### config.mk
export PLATFORM = asap7
export DESIGN_NAME = video_pattern_src
export DESIGN_NICKNAME = d
export VERILOG_FILES = /design/src/rtl/video_pattern_pkg.sv /design/src/rtl/video_pattern_pixel.sv /design/src/rtl/video_pattern_src.sv
export SDC_FILE = /design/constraint.sdc
export NUM_CORES = 1
export LEC_CHECK = 0
export BUFFER_PORTS_ARGS = -buffer_cell BUFx2_ASAP7_75t_R
export CAP_MARGIN = 5
export CORE_UTILIZATION = 65
export CORNER = TC
export CTS_CLUSTER_DIAMETER = 40
export DETAILED_ROUTE_END_ITERATION = 12
export MAX_ROUTING_LAYER = M5
export PLACE_DENSITY = 0.88
export SLEW_MARGIN = 20
export SYNTH_ARGS = -nofsm -noshare
export SYNTH_HDL_FRONTEND = slang
export SYNTH_SLANG_ARGS = --single-unit
### constraint.sdc
# times in ps, capacitances in fF
create_clock -name i_clk -period 880 [get_ports i_clk]
set_input_delay 132 -clock i_clk [delete_from_list [all_inputs] [get_ports i_clk]]
set_output_delay 132 -clock i_clk [all_outputs]
set_load 2 [all_outputs]
### src/rtl/video_pattern_pkg.sv
// Shared pattern codes, colour constants and FSM state type for the video pattern source.
// Colours are packed {B,G,R}, matching the AXI4-Stream video data layout.
package video_pattern_pkg;

    localparam logic [1:0] PAT_BARS  = 2'd0;
    localparam logic [1:0] PAT_CHECK = 2'd1;
    localparam logic [1:0] PAT_RAMP  = 2'd2;
    localparam logic [1:0] PAT_SOLID = 2'd3;

    localparam logic [23:0] COL_WHITE   = 24'hFFFFFF;
    localparam logic [23:0] COL_YELLOW  = 24'h00FFFF;
    localparam logic [23:0] COL_CYAN    = 24'hFFFF00;
    localparam logic [23:0] COL_GREEN   = 24'h00FF00;
    localparam logic [23:0] COL_MAGENTA = 24'hFF00FF;
    localparam logic [23:0] COL_RED     = 24'h0000FF;
    localparam logic [23:0] COL_BLUE    = 24'hFF0000;
    localparam logic [23:0] COL_BLACK   = 24'h000000;

    typedef enum logic [1:0] {
        IDLE   = 2'd0,
        ACTIVE = 2'd1,
        GAP    = 2'd2
    } state_e;

    function automatic logic [23:0] bar_color(input logic [2:0] idx);
        logic [23:0] col;
        case (idx)
            3'd0:    col = COL_WHITE;
            3'd1:    col = COL_YELLOW;
            3'd2:    col = COL_CYAN;
            3'd3:    col = COL_GREEN;
            3'd4:    col = COL_MAGENTA;
            3'd5:    col = COL_RED;
            3'd6:    col = COL_BLUE;
            default: col = COL_BLACK;
        endcase
        return col;
    endfunction

endpackage

### src/rtl/video_pattern_pixel.sv
// Combinational pixel colour for one (x,y) of the selected test pattern.
// With VIDEO_PATTERN_SRC_MOVING_BAR_EN defined, an 8-pixel white bar at i_bar_pos overlays all patterns.
module video_pattern_pixel
    import video_pattern_pkg::*;
#(
    parameter int unsigned CHECK_SHIFT = 5
) (
    input  logic [1:0]  i_pattern,
    input  logic [2:0]  i_bar_idx,
    input  logic [11:0] i_x,
    input  logic [11:0] i_y,
    input  logic [23:0] i_solid,
`ifdef VIDEO_PATTERN_SRC_MOVING_BAR_EN
    input  logic [11:0] i_bar_pos,
`endif
    output logic [23:0] o_data
);

    logic [23:0] w_color;
    logic        w_unused;

    // Only selected coordinate bits feed the colour math.
    assign w_unused = ^{i_x, i_y};

    always_comb begin
        w_color = COL_BLACK;
        case (i_pattern)
            PAT_BARS:  w_color = bar_color(i_bar_idx);
            PAT_CHECK: w_color = (i_x[CHECK_SHIFT] ^ i_y[CHECK_SHIFT]) ? COL_WHITE : COL_BLACK;
            PAT_RAMP:  w_color = {3{i_x[10:3]}};
            default:   w_color = i_solid;
        endcase
`ifdef VIDEO_PATTERN_SRC_MOVING_BAR_EN
        if (i_x >= i_bar_pos && i_x <= i_bar_pos + 12'd7) begin
            w_color = COL_WHITE;
        end
`endif
    end

    assign o_data = w_color;

endmodule

### src/rtl/video_pattern_src.sv
// AXI4-Stream test-frame source: colour bars, checker, grey ramp or solid colour, with backpressure.
// Optional moving white bar overlay enabled by defining VIDEO_PATTERN_SRC_MOVING_BAR_EN.
module video_pattern_src
    import video_pattern_pkg::*;
#(
    parameter int unsigned H_ACTIVE    = 1366,
    parameter int unsigned V_ACTIVE    = 768,
    parameter int unsigned BAR_WIDTH   = 171,
    parameter int unsigned CHECK_SHIFT = 5,
    parameter int unsigned FRAME_GAP   = 0
) (
    input  logic        i_clk,
    input  logic        i_reset_n,
    input  logic        i_enable,
    input  logic [1:0]  i_pattern_sel,
    input  logic [23:0] i_solid_color,
    output logic [23:0] o_m_axis_video_data,
    output logic        o_m_axis_video_valid,
    input  logic        i_m_axis_video_ready,
    output logic        o_m_axis_video_last,
    output logic        o_m_axis_video_user,
    output logic        o_busy,
    output logic        o_frame_done,
    output logic [7:0]  o_frame_cnt
);

    localparam logic [11:0] X_LAST   = 12'(H_ACTIVE - 1);
    localparam logic [11:0] Y_LAST   = 12'(V_ACTIVE - 1);
    localparam logic [11:0] BAR_LAST = 12'(BAR_WIDTH - 1);
    localparam int unsigned GAP_W    = (FRAME_GAP > 1) ? $clog2(FRAME_GAP) : 1;
    localparam logic [GAP_W-1:0] GAP_INIT = GAP_W'((FRAME_GAP > 0) ? FRAME_GAP - 1 : 0);

    state_e            r_state, w_state_d;
    logic [11:0]       r_x, w_x_d;
    logic [11:0]       r_y, w_y_d;
    logic [2:0]        r_bar_idx, w_bar_idx_d;
    logic [11:0]       r_bar_px, w_bar_px_d;
    logic [1:0]        r_pattern, w_pattern_d;
    logic [23:0]       r_solid, w_solid_d;
    logic [GAP_W-1:0]  r_gap_cnt, w_gap_cnt_d;
    logic              r_valid, w_valid_d;
    logic [23:0]       r_data, w_data_d;
    logic              r_last, w_last_d;
    logic              r_user, w_user_d;
    logic              r_busy, w_busy_d;
    logic              r_frame_done, w_frame_done_d;
    logic [7:0]        r_frame_cnt, w_frame_cnt_d;
`ifdef VIDEO_PATTERN_SRC_MOVING_BAR_EN
    localparam logic [11:0] BAR_POS_MAX = 12'(H_ACTIVE - 8);
    logic [11:0]       r_bar_pos, w_bar_pos_d;
`endif

    logic        w_fire;
    logic        w_eol;
    logic        w_eof;
    logic        w_start;
    logic        w_advance;
    logic        w_load;
    logic [23:0] w_pixel;

    assign w_fire = r_valid & i_m_axis_video_ready;
    assign w_eol  = (r_x == X_LAST);
    assign w_eof  = w_eol & (r_y == Y_LAST);
    assign w_load = w_start | w_advance;

    always_comb begin
        w_state_d      = r_state;
        w_x_d          = r_x;
        w_y_d          = r_y;
        w_bar_idx_d    = r_bar_idx;
        w_bar_px_d     = r_bar_px;
        w_pattern_d    = r_pattern;
        w_solid_d      = r_solid;
        w_gap_cnt_d    = r_gap_cnt;
        w_valid_d      = r_valid;
        w_busy_d       = r_busy;
        w_frame_done_d = 1'b0;
        w_frame_cnt_d  = r_frame_cnt;
        w_start        = 1'b0;
        w_advance      = 1'b0;
`ifdef VIDEO_PATTERN_SRC_MOVING_BAR_EN
        w_bar_pos_d    = r_bar_pos;
`endif
        case (r_state)
            IDLE: begin
                if (i_enable) w_start = 1'b1;
            end
            ACTIVE: begin
                if (w_fire && w_eof) begin
                    w_frame_done_d = 1'b1;
                    w_frame_cnt_d  = r_frame_cnt + 8'd1;
`ifdef VIDEO_PATTERN_SRC_MOVING_BAR_EN
                    w_bar_pos_d = (r_bar_pos + 12'd4 > BAR_POS_MAX) ? 12'd0 : r_bar_pos + 12'd4;
`endif
                    if (FRAME_GAP == 0 && i_enable) begin
                        w_start = 1'b1;
                    end else begin
                        w_valid_d   = 1'b0;
                        w_busy_d    = 1'b0;
                        w_x_d       = 12'd0;
                        w_y_d       = 12'd0;
                        w_gap_cnt_d = GAP_INIT;
                        w_state_d   = (FRAME_GAP == 0) ? IDLE : GAP;
                    end
                end else if (w_fire) begin
                    w_advance = 1'b1;
                    if (w_eol) begin
                        w_x_d       = 12'd0;
                        w_y_d       = r_y + 12'd1;
                        w_bar_idx_d = 3'd0;
                        w_bar_px_d  = 12'd0;
                    end else begin
                        w_x_d = r_x + 12'd1;
                        // Bar index tracks x without a divider; it sticks at the last bar.
                        if (r_bar_px == BAR_LAST) begin
                            w_bar_px_d = 12'd0;
                            if (r_bar_idx != 3'd7) w_bar_idx_d = r_bar_idx + 3'd1;
                        end else begin
                            w_bar_px_d = r_bar_px + 12'd1;
                        end
                    end
                end
            end
            GAP: begin
                if (r_gap_cnt == '0) w_state_d = IDLE;
                else                 w_gap_cnt_d = r_gap_cnt - 1'b1;
            end
            default: w_state_d = IDLE;
        endcase

        if (w_start) begin
            w_state_d   = ACTIVE;
            w_pattern_d = i_pattern_sel;
            w_solid_d   = i_solid_color;
            w_x_d       = 12'd0;
            w_y_d       = 12'd0;
            w_bar_idx_d = 3'd0;
            w_bar_px_d  = 12'd0;
            w_valid_d   = 1'b1;
            w_busy_d    = 1'b1;
        end
    end

    // Beat payload is computed from the next coordinates so it is registered alongside them.
    always_comb begin
        w_data_d = r_data;
        w_last_d = r_last;
        w_user_d = r_user;
        if (w_load) begin
            w_data_d = w_pixel;
            w_last_d = (w_x_d == X_LAST);
            w_user_d = w_start;
        end else if (!w_valid_d) begin
            w_last_d = 1'b0;
            w_user_d = 1'b0;
        end
    end

    video_pattern_pixel #(
        .CHECK_SHIFT(CHECK_SHIFT)
    ) u_pixel (
        .i_pattern (w_pattern_d),
        .i_bar_idx (w_bar_idx_d),
        .i_x       (w_x_d),
        .i_y       (w_y_d),
        .i_solid   (w_solid_d),
`ifdef VIDEO_PATTERN_SRC_MOVING_BAR_EN
        .i_bar_pos (w_bar_pos_d),
`endif
        .o_data    (w_pixel)
    );

    always_ff @(posedge i_clk or negedge i_reset_n) begin
        if (!i_reset_n) begin
            r_state      <= IDLE;
            r_x          <= '0;
            r_y          <= '0;
            r_bar_idx    <= '0;
            r_bar_px     <= '0;
            r_pattern    <= '0;
            r_solid      <= '0;
            r_gap_cnt    <= '0;
            r_valid      <= 1'b0;
            r_data       <= '0;
            r_last       <= 1'b0;
            r_user       <= 1'b0;
            r_busy       <= 1'b0;
            r_frame_done <= 1'b0;
            r_frame_cnt  <= '0;
`ifdef VIDEO_PATTERN_SRC_MOVING_BAR_EN
            r_bar_pos    <= '0;
`endif
        end else begin
            r_state      <= w_state_d;
            r_x          <= w_x_d;
            r_y          <= w_y_d;
            r_bar_idx    <= w_bar_idx_d;
            r_bar_px     <= w_bar_px_d;
            r_pattern    <= w_pattern_d;
            r_solid      <= w_solid_d;
            r_gap_cnt    <= w_gap_cnt_d;
            r_valid      <= w_valid_d;
            r_data       <= w_data_d;
            r_last       <= w_last_d;
            r_user       <= w_user_d;
            r_busy       <= w_busy_d;
            r_frame_done <= w_frame_done_d;
            r_frame_cnt  <= w_frame_cnt_d;
`ifdef VIDEO_PATTERN_SRC_MOVING_BAR_EN
            r_bar_pos    <= w_bar_pos_d;
`endif
        end
    end

    assign o_m_axis_video_data  = r_data;
    assign o_m_axis_video_valid = r_valid;
    assign o_m_axis_video_last  = r_last;
    assign o_m_axis_video_user  = r_user;
    assign o_busy               = r_busy;
    assign o_frame_done         = r_frame_done;
    assign o_frame_cnt          = r_frame_cnt;

endmodule

==> qor.yml, run 1 <==
endpoint_kind: "register"
grt.overflow.total: 0
viasPerCell: 7.73
layout_common_cells: "DFFASRHQNx1, TIEHIx1, INVx1, BUFx2, OR3x1"
die_x_um: 13.8
routed-via-count: 6450
ys_ff_latch: 102
yosysUniqueCellTypes: 39
worstSkewPairLatency_ps: 68
rows: 43
insertedDiodeCount: 0
core_um2: 136
ys_seq_area_frac: 0.428
finalSetupViolations: 0
total_power_w: 0.000374
gp_congestion: 0.639
dp_hpwl_mm: 1.33
synth_top_area_share: 0.428
finClkSkew_ps: 6.18
cp-start-kind: "register"
status: "completed"
worst_pin_slew_ps: 192
fp.dieArea_um2: 190
hp-start: "r_bar_px[1]"
placed_cells: 819
post_cts.repair.setup_buffers: 0
cts_buffers: 9
slew_headroom: 0.400
grt_max_degree: 58
cts_tree: "done"
synth-compound-area-share: 0.247
setup_tns_ps: 0
r2r-start: "r_y[0]"
ctsResizeCount: 0
yosys.area.top_type: "DFFASRHQNx1"
cp.arrival_ps: 599
synth_simple_gate_area_frac: 0.199
holdBufCountCts: 0
r2r_end: "o_m_axis_video_data[13]"
cts-root-buf: "BUFx4"
hold_end: "r_bar_px[1]"
drive_gt1_frac: 0.309
grt_pass1_wl_mm: 2.95
synthXorXnorAreaFrac: 0.0355
htreeDepth: 3
maxCapViolations: 0
drt_first_pass_iters: 4
r2r_cells: 8
rsz0062_at_grt: "no"
cts.clk_slew.worst_paths_ps: 28
grtUsageTotal: 0.156
instances_no_fill: 834
start_util: 0.663
powerDensity_nw_per_um2: 3740
die_h_um: 13.8
synth_area_um2: 90.3
numPortBuffers: 66
syn_avg_cell_area_um2: 0.151
post-route-min-period_ps: 549
crit_fanout: 35
drt_wl_total_mm: 1.86
drc: 0
peakVddDrop_v: 0.00240
post-route-period-util: 0.624
required_ps: 930
p_leak_nw: 63.3
cts_buffer_depth: 2
routedWlPerCell_um: 2.23
maxSlewViolCount: 0
synth_comb_area_leader: "compound AO/OA/AOI/OAI gates"
grt_pass1_vias: 5754
fmax_ghz: 1.82
hold_viol: 0
synth_fa_ha_area_frac: 0
critPathKind: "reg2reg"
drtIter0Drc: 149
whs_path_depth: 1
syn2layout_area_growth_pct: 10.9
fin_util: 0.736
final_area_um2: 100
placed_area_um2: 98.5
synth_warnings: 1
min_path_type: "reg2reg"
reg2reg_slack_ps: 331
fin_nets: 774
clkSinkCount: 102
ios: 67
postRouteAntennaNets: 0
synthTopCellsByArea: "DFFASRHQNx1, OA31x2, OR3x1"
syn_inst: 598
## power breakdown
group	switching (W)	internal, W
clock	0.0000443	0.0000305
sequential	0.0000212	0.000146
combinational	0.0000662	0.0000655
total	0.000132	0.000242
## synthesized netlist by cell type (all sizes together)
| library cell | instances |
|---|---|
| NOR2 | 18 |
| INV | 95 |
| TIEHI | 1 |
| OA31 | 49 |
| AND4 | 11 |
| NOR3 | 2 |
| OA33 | 1 |
| OR5 | 11 |
| AOI21 | 6 |
| AO31 | 2 |
| AOI22 | 1 |
| OA211 | 6 |
| XNOR2 | 14 |
| XOR2 | 6 |
| NAND3 | 2 |
| AND2 | 21 |
| OR3 | 52 |
| AND5 | 7 |
| AO211 | 2 |
| AOI211 | 1 |
| OR2 | 11 |
| AND3 | 29 |
| AO33 | 1 |
| DFFASRHQN | 102 |
| AO21 | 38 |
| OAI21 | 16 |
| OR4 | 12 |
| OA21 | 26 |
| AO221 | 5 |
| NAND2 | 13 |
| BUF | 37 |
## kinds of logic after synthesis
family                 Yosys count
XOR/XNOR                        20
AO/OA/AOI/OAI                  154
AND/OR/NAND/NOR                189
buffers and inverters          132
flip-flops                     102
other                            1
## registers in the layout (all words and copies together) (netlist names), 2 cells and up
signal and count:
r_pattern 2, r_x 12, r_bar_px 12, r_y 12, o_m_axis_video_data 24, r_bar_idx 3, r_solid 24, o_frame_cnt 8
## through the flow
| step | hold slack (ps) | setup WS (ps) |
|---|---|---|
| 2_1_floorplan | 60.0 | 453 |
| 3_3_place_gp | 61.8 | 327 |
| 3_5_place_dp | 63.2 | 319 |
| 4_1_cts | 61.7 | 342 |
| 5_1_grt | 65.2 | 320 |
| 6_report | 62.3 | 331 |
## final cells by class
type                       instances  area (µm²)
sequential                       102        38.7
clock inverter                     2       0.190
multi-input combinational        363        43.4
tap                               86        2.51
fill                             646        35.9
timing repair buffer              71        5.26
clock buffer                      13        1.44
inverter                          95        4.16
tie                              102        4.46
## worst max-delay path, cell delays in order (launching register included)
cell and delay, ps:
DFFASRHQNx1 81, OR4x1 59, OR3x1 47, OR5x1 50, BUFx3 44, NAND2x2 79
AO221x1 44, AO221x1 65, OA31x2 45
## layer usage
metal	wire length [µm]	vias up	global-route usage
M7	0	-	-
M6	0	0	-
M5	46	0	0.0296
M4	246	56	0.0253
M3	957	586	0.246
M2	606	3539	0.283
M1	-	2269	-
## worst max-delay path by stage
stage / start / endpoint / slack (ps)
2_1_floorplan: i_m_axis_video_ready / o_m_axis_video_data[10] / 453
6_report: r_y[0] / o_m_axis_video_data[13] / 331
3_5_place_dp: i_enable / o_m_axis_video_data[4] / 319
4_1_cts: r_y[0] / o_m_axis_video_data[13] / 342
5_1_grt: r_y[0] / o_m_axis_video_data[10] / 320
3_3_place_gp: i_enable / o_m_axis_video_data[8] / 327
Note: power is estimated with default switching activity, not from simulation.
==> inputs of run 2 (changes only) <==
--- a/config.mk
+++ b/config.mk
@@ -5,14 +5,15 @@
 export SDC_FILE = /design/constraint.sdc
 export NUM_CORES = 1
 export LEC_CHECK = 0
+export ABC_AREA = 1
 export BUFFER_PORTS_ARGS = -buffer_cell BUFx2_ASAP7_75t_R
 export CAP_MARGIN = 5
-export CORE_UTILIZATION = 65
+export CORE_UTILIZATION = 54
 export CORNER = TC
 export CTS_CLUSTER_DIAMETER = 40
 export DETAILED_ROUTE_END_ITERATION = 12
 export MAX_ROUTING_LAYER = M5
-export PLACE_DENSITY = 0.88
+export PLACE_DENSITY = 0.78
 export SLEW_MARGIN = 20
 export SYNTH_ARGS = -nofsm -noshare
 export SYNTH_HDL_FRONTEND = slang
==> constraint.sdc (replaced) <==
# times in ps, capacitances in fF
create_clock -name i_clk -period 470 [get_ports i_clk]
set_input_delay 70.5 -clock i_clk [delete_from_list [all_inputs] [get_ports i_clk]]
set_output_delay 70.5 -clock i_clk [all_outputs]
set_load 2 [all_outputs]
==> run 2 against run 1 <==
  * Final area is 3.1% higher
  * Final cell count is 13% higher
  * Non-clock buffer count is 10 higher
  * Critical path depth is 4 higher
  * Setup slack worse by 310 ps
  * Clock power is 76% higher
  * Sequential power is 78% higher
  * Critical endpoint is now o_m_axis_video_data[8]
==> qor.yml, run 2 <==
status: "completed"
clkSinkCount: 102
numPortBuffers: 66
dp_hpwl_mm: 1.38
layout_common_cells: "NAND2x1, DFFASRHQNx1, TIEHIx1, INVx1, BUFx2"
die_x_um: 14.9
syn2layout_area_growth_pct: 14.6
placed_area_um2: 102
cts_buffers: 9
maxCapViolations: 0
ys_ff_latch: 102
cts_buffer_depth: 2
fin_util: 0.633
finClkSkew_ps: 5.35
worst_pin_slew_ps: 159
required_ps: 531
cp-start-kind: "register"
synthArstFlopShare: 1.00
hold_viol: 0
final_area_um2: 103
critPathKind: "reg2reg"
routed-via-count: 6278
fin_nets: 878
post-route-period-util: 0.949
fmax_ghz: 2.24
rsz0062_at_grt: "no"
endpoint_kind: "register"
synth_warnings: 1
insertedDiodeCount: 0
cts-root-buf: "BUFx4"
clockPowerShare: 0.184
ys_top_cells_by_count: "NAND2x1, DFFASRHQNx1, INVx1"
start_util: 0.552
drt_first_pass_iters: 4
grt_pass1_wl_mm: 2.90
p_int_w: 0.000430
critical_path.max_stage_delay_ps: 76
synth_most_common_cell: "NAND2x1"
synth_top_area_share: 0.429
cts_tree: "done"
cp.arrival_ps: 507
power_frac_comb: 0.404
ys_seq_area_frac: 0.429
finalSetupViolations: 0
drc: 0
pwr-share-seq: 0.412
rows: 47
drive_gt1_frac: 0.233
post-route-min-period_ps: 446
synth_flop_cell: "DFFASRHQNx1"
gp_congestion: 0.654
cts.clk_slew.worst_paths_ps: 28
p_switching_w: 0.000290
grt_pass1_vias: 5931
min_path_type: "in2async"
worstSkewPairLatency_ps: 67
slew_headroom: 0.502
htreeDepth: 3
syn_avg_cell_area_um2: 0.133
drt_wl_total_mm: 1.79
slowest_stage: "DFFASRHQNx1"
routedWlPerCell_um: 1.89
die_h_um: 14.9
synthTopCellsByArea: "DFFASRHQNx1, NAND2x1, OA21x2"
powerDensity_nw_per_um2: 6980
swShare: 0.402
peakVddDrop_v: 0.00213
viasPerCell: 6.64
crit_fanout: 22
core_um2: 163
grt_max_degree: 61
maxSlewViolCount: 0
cpMostUsedCell: "NAND2x1"
postRouteAntennaNets: 0
syn_inst: 677
reg2reg_slack_ps: 24
final_common_cell: "NAND2x1"
yosysUniqueCellTypes: 30
grt.overflow.total: 0
ios: 67
fp.dieArea_um2: 223
path_cells: "NOR2x1 > NAND2x1 > NOR2x1 > NAND2x1 > OAI21x1 > NAND3x1 > NAND2x1 > INVx2 > NAND2x2 > OAI21x1 > OAI21x1 > NAND2x1"
p_leak_nw: 70.0
holdBufCountCts: 0
grtUsageTotal: 0.130
synth_area_um2: 90.1
drtIter0Drc: 158
yosys.area.top_type: "DFFASRHQNx1"
==> run 2: cell count changes after synthesis, moves of 9 or more <==
cell,previous run,this run
AO21x1,33,18
OA21x2,26,52
NAND2x1,12,148
OA31x2,49,1
XOR2x2,6,17
OR5x1,11,1
AOI21x1,6,18
OAI21x1,16,42
OR2x2,11,2
XNOR2x2,14,0
NOR2x1,18,54
OR3x1,52,6
==> run 2: final cells by class <==
type	instances	area, µm²
clock buffers	11	1.20
clock inverters	3	0.248
fillers	880	59.8
inverters	104	4.59
multi-input cells	448	45.1
flip-flops and latches	102	38.7
well taps	94	2.74
tie cells	102	4.46
repair buffers	81	6.28
==> run 2: metal layers <==
layer / routed length, µm / vias up / GRT usage
M2: 674 / 3493 / 0.238
M1: - / 2387 / -
M4: 171 / 33 / 0.0209
M7: 0 / - / -
M6: 0 / 0 / -
M3: 904 / 365 / 0.204
M5: 38 / 0 / 0.0252
==> run 2: path summary, 6_finish.rpt <==
kind | start | to | cells past startpoint
max in group asynchronous | i_reset_n | o_m_axis_video_data[7] | 2
worst min register to register | o_m_axis_video_user | o_m_axis_video_user | 1
worst max-delay path | r_y[0] | o_m_axis_video_data[8] | 12
worst min-delay path | i_reset_n | o_frame_cnt[3] | 1
worst max register to register | r_y[0] | o_m_axis_video_data[8] | 12
min in group i_clk | i_solid_color[22] | r_solid[22] | 2
==> run 2: through the flow <==
| step | hold slack (ps) | setup TNS (ps) | power, W | setup WS, ps | std cells |
|---|---|---|---|---|---|
| after floorplan | 49.3 | 0 | 0.000532 | 65.4 | 778 |
| after global placement | 59.8 | -0.0752 | 0.000588 | -0.0698 | 929 |
| after detailed placement | 60.7 | -184 | 0.000593 | -10.7 | 929 |
| after CTS | 16.1 | 0 | 0.000722 | 21.5 | 945 |
| after global routing | 16.1 | 0 | 0.000746 | 3.46 | 945 |
| final | 13.1 | 0 | 0.000720 | 24.1 | 945 |
==> run 2: cells by family after synthesis <==
family,after synthesis,share of synthesized area
other,1,0.000485
flip-flops,102,0.429
buffers and inverters,126,0.0702
AND/OR/NAND/NOR,287,0.294
AO/OA/AOI/OAI,144,0.175
XOR/XNOR,17,0.0303
==> run 2: what timing repair did <==
| action | 4_1_cts | 5_1_grt |
|---|---|---|
| endpoints found under the setup margin | 24 | 7 |
| setup buffers | 2 | 0 |
| pin swaps | 1 | 0 |
| resized for setup | 0 | 2 |
==> run 2: critical path: cells and delay by family (launching register included) <==
kind / cells / cell delay, ps
AO/OA/AOI/OAI: 3 / 141
buffers and inverters: 1 / 17
flip-flops: 1 / 76
AND/OR/NAND/NOR: 8 / 199
==> run 2: power groups by stage <==
stage               combinational [W]  clock (W)  sequential [W]
floorplan                    0.000237          0        0.000295
global placement             0.000286          0        0.000302
detailed placement           0.000289          0        0.000303
CTS                          0.000291   0.000134        0.000297
global route                 0.000306   0.000141        0.000299
finish                       0.000291   0.000132        0.000297
==> inputs of run 3 (changes only) <==
--- a/config.mk
+++ b/config.mk
@@ -5,7 +5,6 @@
 export SDC_FILE = /design/constraint.sdc
 export NUM_CORES = 1
 export LEC_CHECK = 0
-export ABC_AREA = 1
 export BUFFER_PORTS_ARGS = -buffer_cell BUFx2_ASAP7_75t_R
 export CAP_MARGIN = 5
 export CORE_UTILIZATION = 54
@@ -14,7 +13,6 @@
 export DETAILED_ROUTE_END_ITERATION = 12
 export MAX_ROUTING_LAYER = M5
 export PLACE_DENSITY = 0.78
-export SLEW_MARGIN = 20
 export SYNTH_ARGS = -nofsm -noshare
 export SYNTH_HDL_FRONTEND = slang
 export SYNTH_SLANG_ARGS = --single-unit
==> run 3 against run 2 <==
  * Global-route usage about the same
  * Worst hold slack improved by 11 ps
  * Via count rose by 0.86%
  * Largest power group unchanged
  * Clock skew hardly changed
  * Largest cell class unchanged
  * First-iteration DRC count rose by 23%
  * Clock power up 9%
  * Highest routed layer unchanged
  * Non-clock buffer count increased by 5
==> qor.yml, run 3 (synthesis results as in run 1) <==
cts_tree: "done"
powerDensity_nw_per_um2: 6960
maxCapViolations: 0
p_leak_nw: 66.7
numPortBuffers: 66
gp_congestion: 0.672
drt_first_pass_iters: 6
drtIter0Drc: 194
post-route-min-period_ps: 463
min_path_type: "in2reg"
cts_buffer_depth: 2
postRouteAntennaNets: 0
routed-via-count: 6332
cp-start-kind: "register"
post-route-period-util: 0.986
ios: 67
grt_max_degree: 60
fin_util: 0.626
holdWs_ps: 24.5
grtUsageTotal: 0.130
viasPerCell: 7.37
slew_headroom: 0.413
dp_hpwl_mm: 1.35
slowest_stage: "OR5x2"
path_buf_inv: 1
clkSinkCount: 102
status: "completed"
critPathKind: "reg2reg"
cts-root-buf: "BUFx4"
finClkSkew_ps: 5.39
path_cells: "OR4x1 > OR3x1 > OR5x2 > AND3x1 > OR4x1 > BUFx3 > OA31x2 > OA31x2"
seq_area_um2: 38.7
required_ps: 532
core_um2: 163
start_util: 0.553
die_h_um: 14.9
drive_gt1_frac: 0.327
syn2layout_area_growth_pct: 13.1
dp_slack_ps: -15.8
fmax_ghz: 2.16
insertedDiodeCount: 0
maxSlewViolCount: 0
hold_viol: 0
cts.clk_slew.worst_paths_ps: 30
fp.dieArea_um2: 223
endpoint_kind: "register"
peakVddDrop_v: 0.00218
htreeDepth: 3
fin_ws_ps: 6.77
holdBufCountCts: 0
finalSetupViolations: 0
rows: 47
setup_tns_ps: 0
grt_pass1_vias: 5802
cp.arrival_ps: 525
cp_top_family: "simple AND/OR/NAND/NOR gates"
drc: 0
fillers: 780
grt.overflow.total: 0
multiInputGateArea_um2: 43.6
grt_pass1_wl_mm: 2.90
routedWlPerCell_um: 2.14
worst_pin_slew_ps: 188
cts_buffers: 9
crit_fanout: 24
drt_wl_total_mm: 1.83
die_x_um: 14.9
reg2reg_slack_ps: 7
rsz0062_at_grt: "no"
layout_common_cells: "DFFASRHQNx1, TIEHIx1, INVx1, BUFx2, OR3x1"
critical_path.max_stage_delay_ps: 80
worstSkewPairLatency_ps: 68
fin_nets: 790
[run 3: path summary, 6_finish.rpt]
| path | cells past startpoint | endpoint | start |
|---|---|---|---|
| worst max-delay path | 8 | o_m_axis_video_data[21] | r_y[2] |
| worst min-delay path | 2 | r_solid[8] | i_solid_color[8] |
| worst max register to register | 8 | o_m_axis_video_data[21] | r_y[2] |
| worst min register to register | 1 | o_m_axis_video_valid | o_m_axis_video_valid |
| max in group asynchronous | 2 | r_x[0] | i_reset_n |
| min in group asynchronous | 1 | r_y[0] | i_reset_n |
[run 3: what timing repair did]
item	CTS	global route
setup endpoints to repair	10	13
pin swaps	0	2
setup buffers	0	2
resized for setup	2	3
cloned	0	1
[run 3: routing by layer]
metal  share of wire  vias to the layer above  wire, µm  GRT usage
M1                 -                     2305         -          -
M2              0.36                     3486       668      0.239
M3              0.50                      489       909      0.200
M4              0.11                       52       205     0.0212
M5             0.027                        0        50     0.0298
M6                 0                        0         0          -
M7                 0                        -         0          -
[run 3: worst reg2reg max path, stage delays in order (launching register included)]
cell         delay, ps
DFFASRHQNx1         74
OR4x1               55
OR3x1               48
OR5x2               81
AND3x1              33
OR4x1               40
BUFx3               45
OA31x2              54
OA31x2              27
[run 3: final cells by class]
type	instances	share of cell area
multi-input cells	364	0.428
flip-flops and latches	102	0.379
repair buffers	86	0.0653
tie cells	102	0.0437
inverters	95	0.0407
well taps	94	0.0269
clock buffers	12	0.0137
clock inverters	4	0.00329
[run 3: through the flow]
step,power (W),area [µm²],cells
5_1_grt,0.000732,102,859
3_3_place_gp,0.000563,99.9,840
2_1_floorplan,0.000521,94.7,699
4_1_cts,0.000708,102,856
6_report,0.000710,102,859
3_5_place_dp,0.000567,99.9,840
[run 3: power by group]
part,leakage (nW),internal [W],switching [W]
sequential,17.7,0.000274,0.0000380
clock,2.14,0.0000584,0.0000856
combinational,46.8,0.000126,0.000128
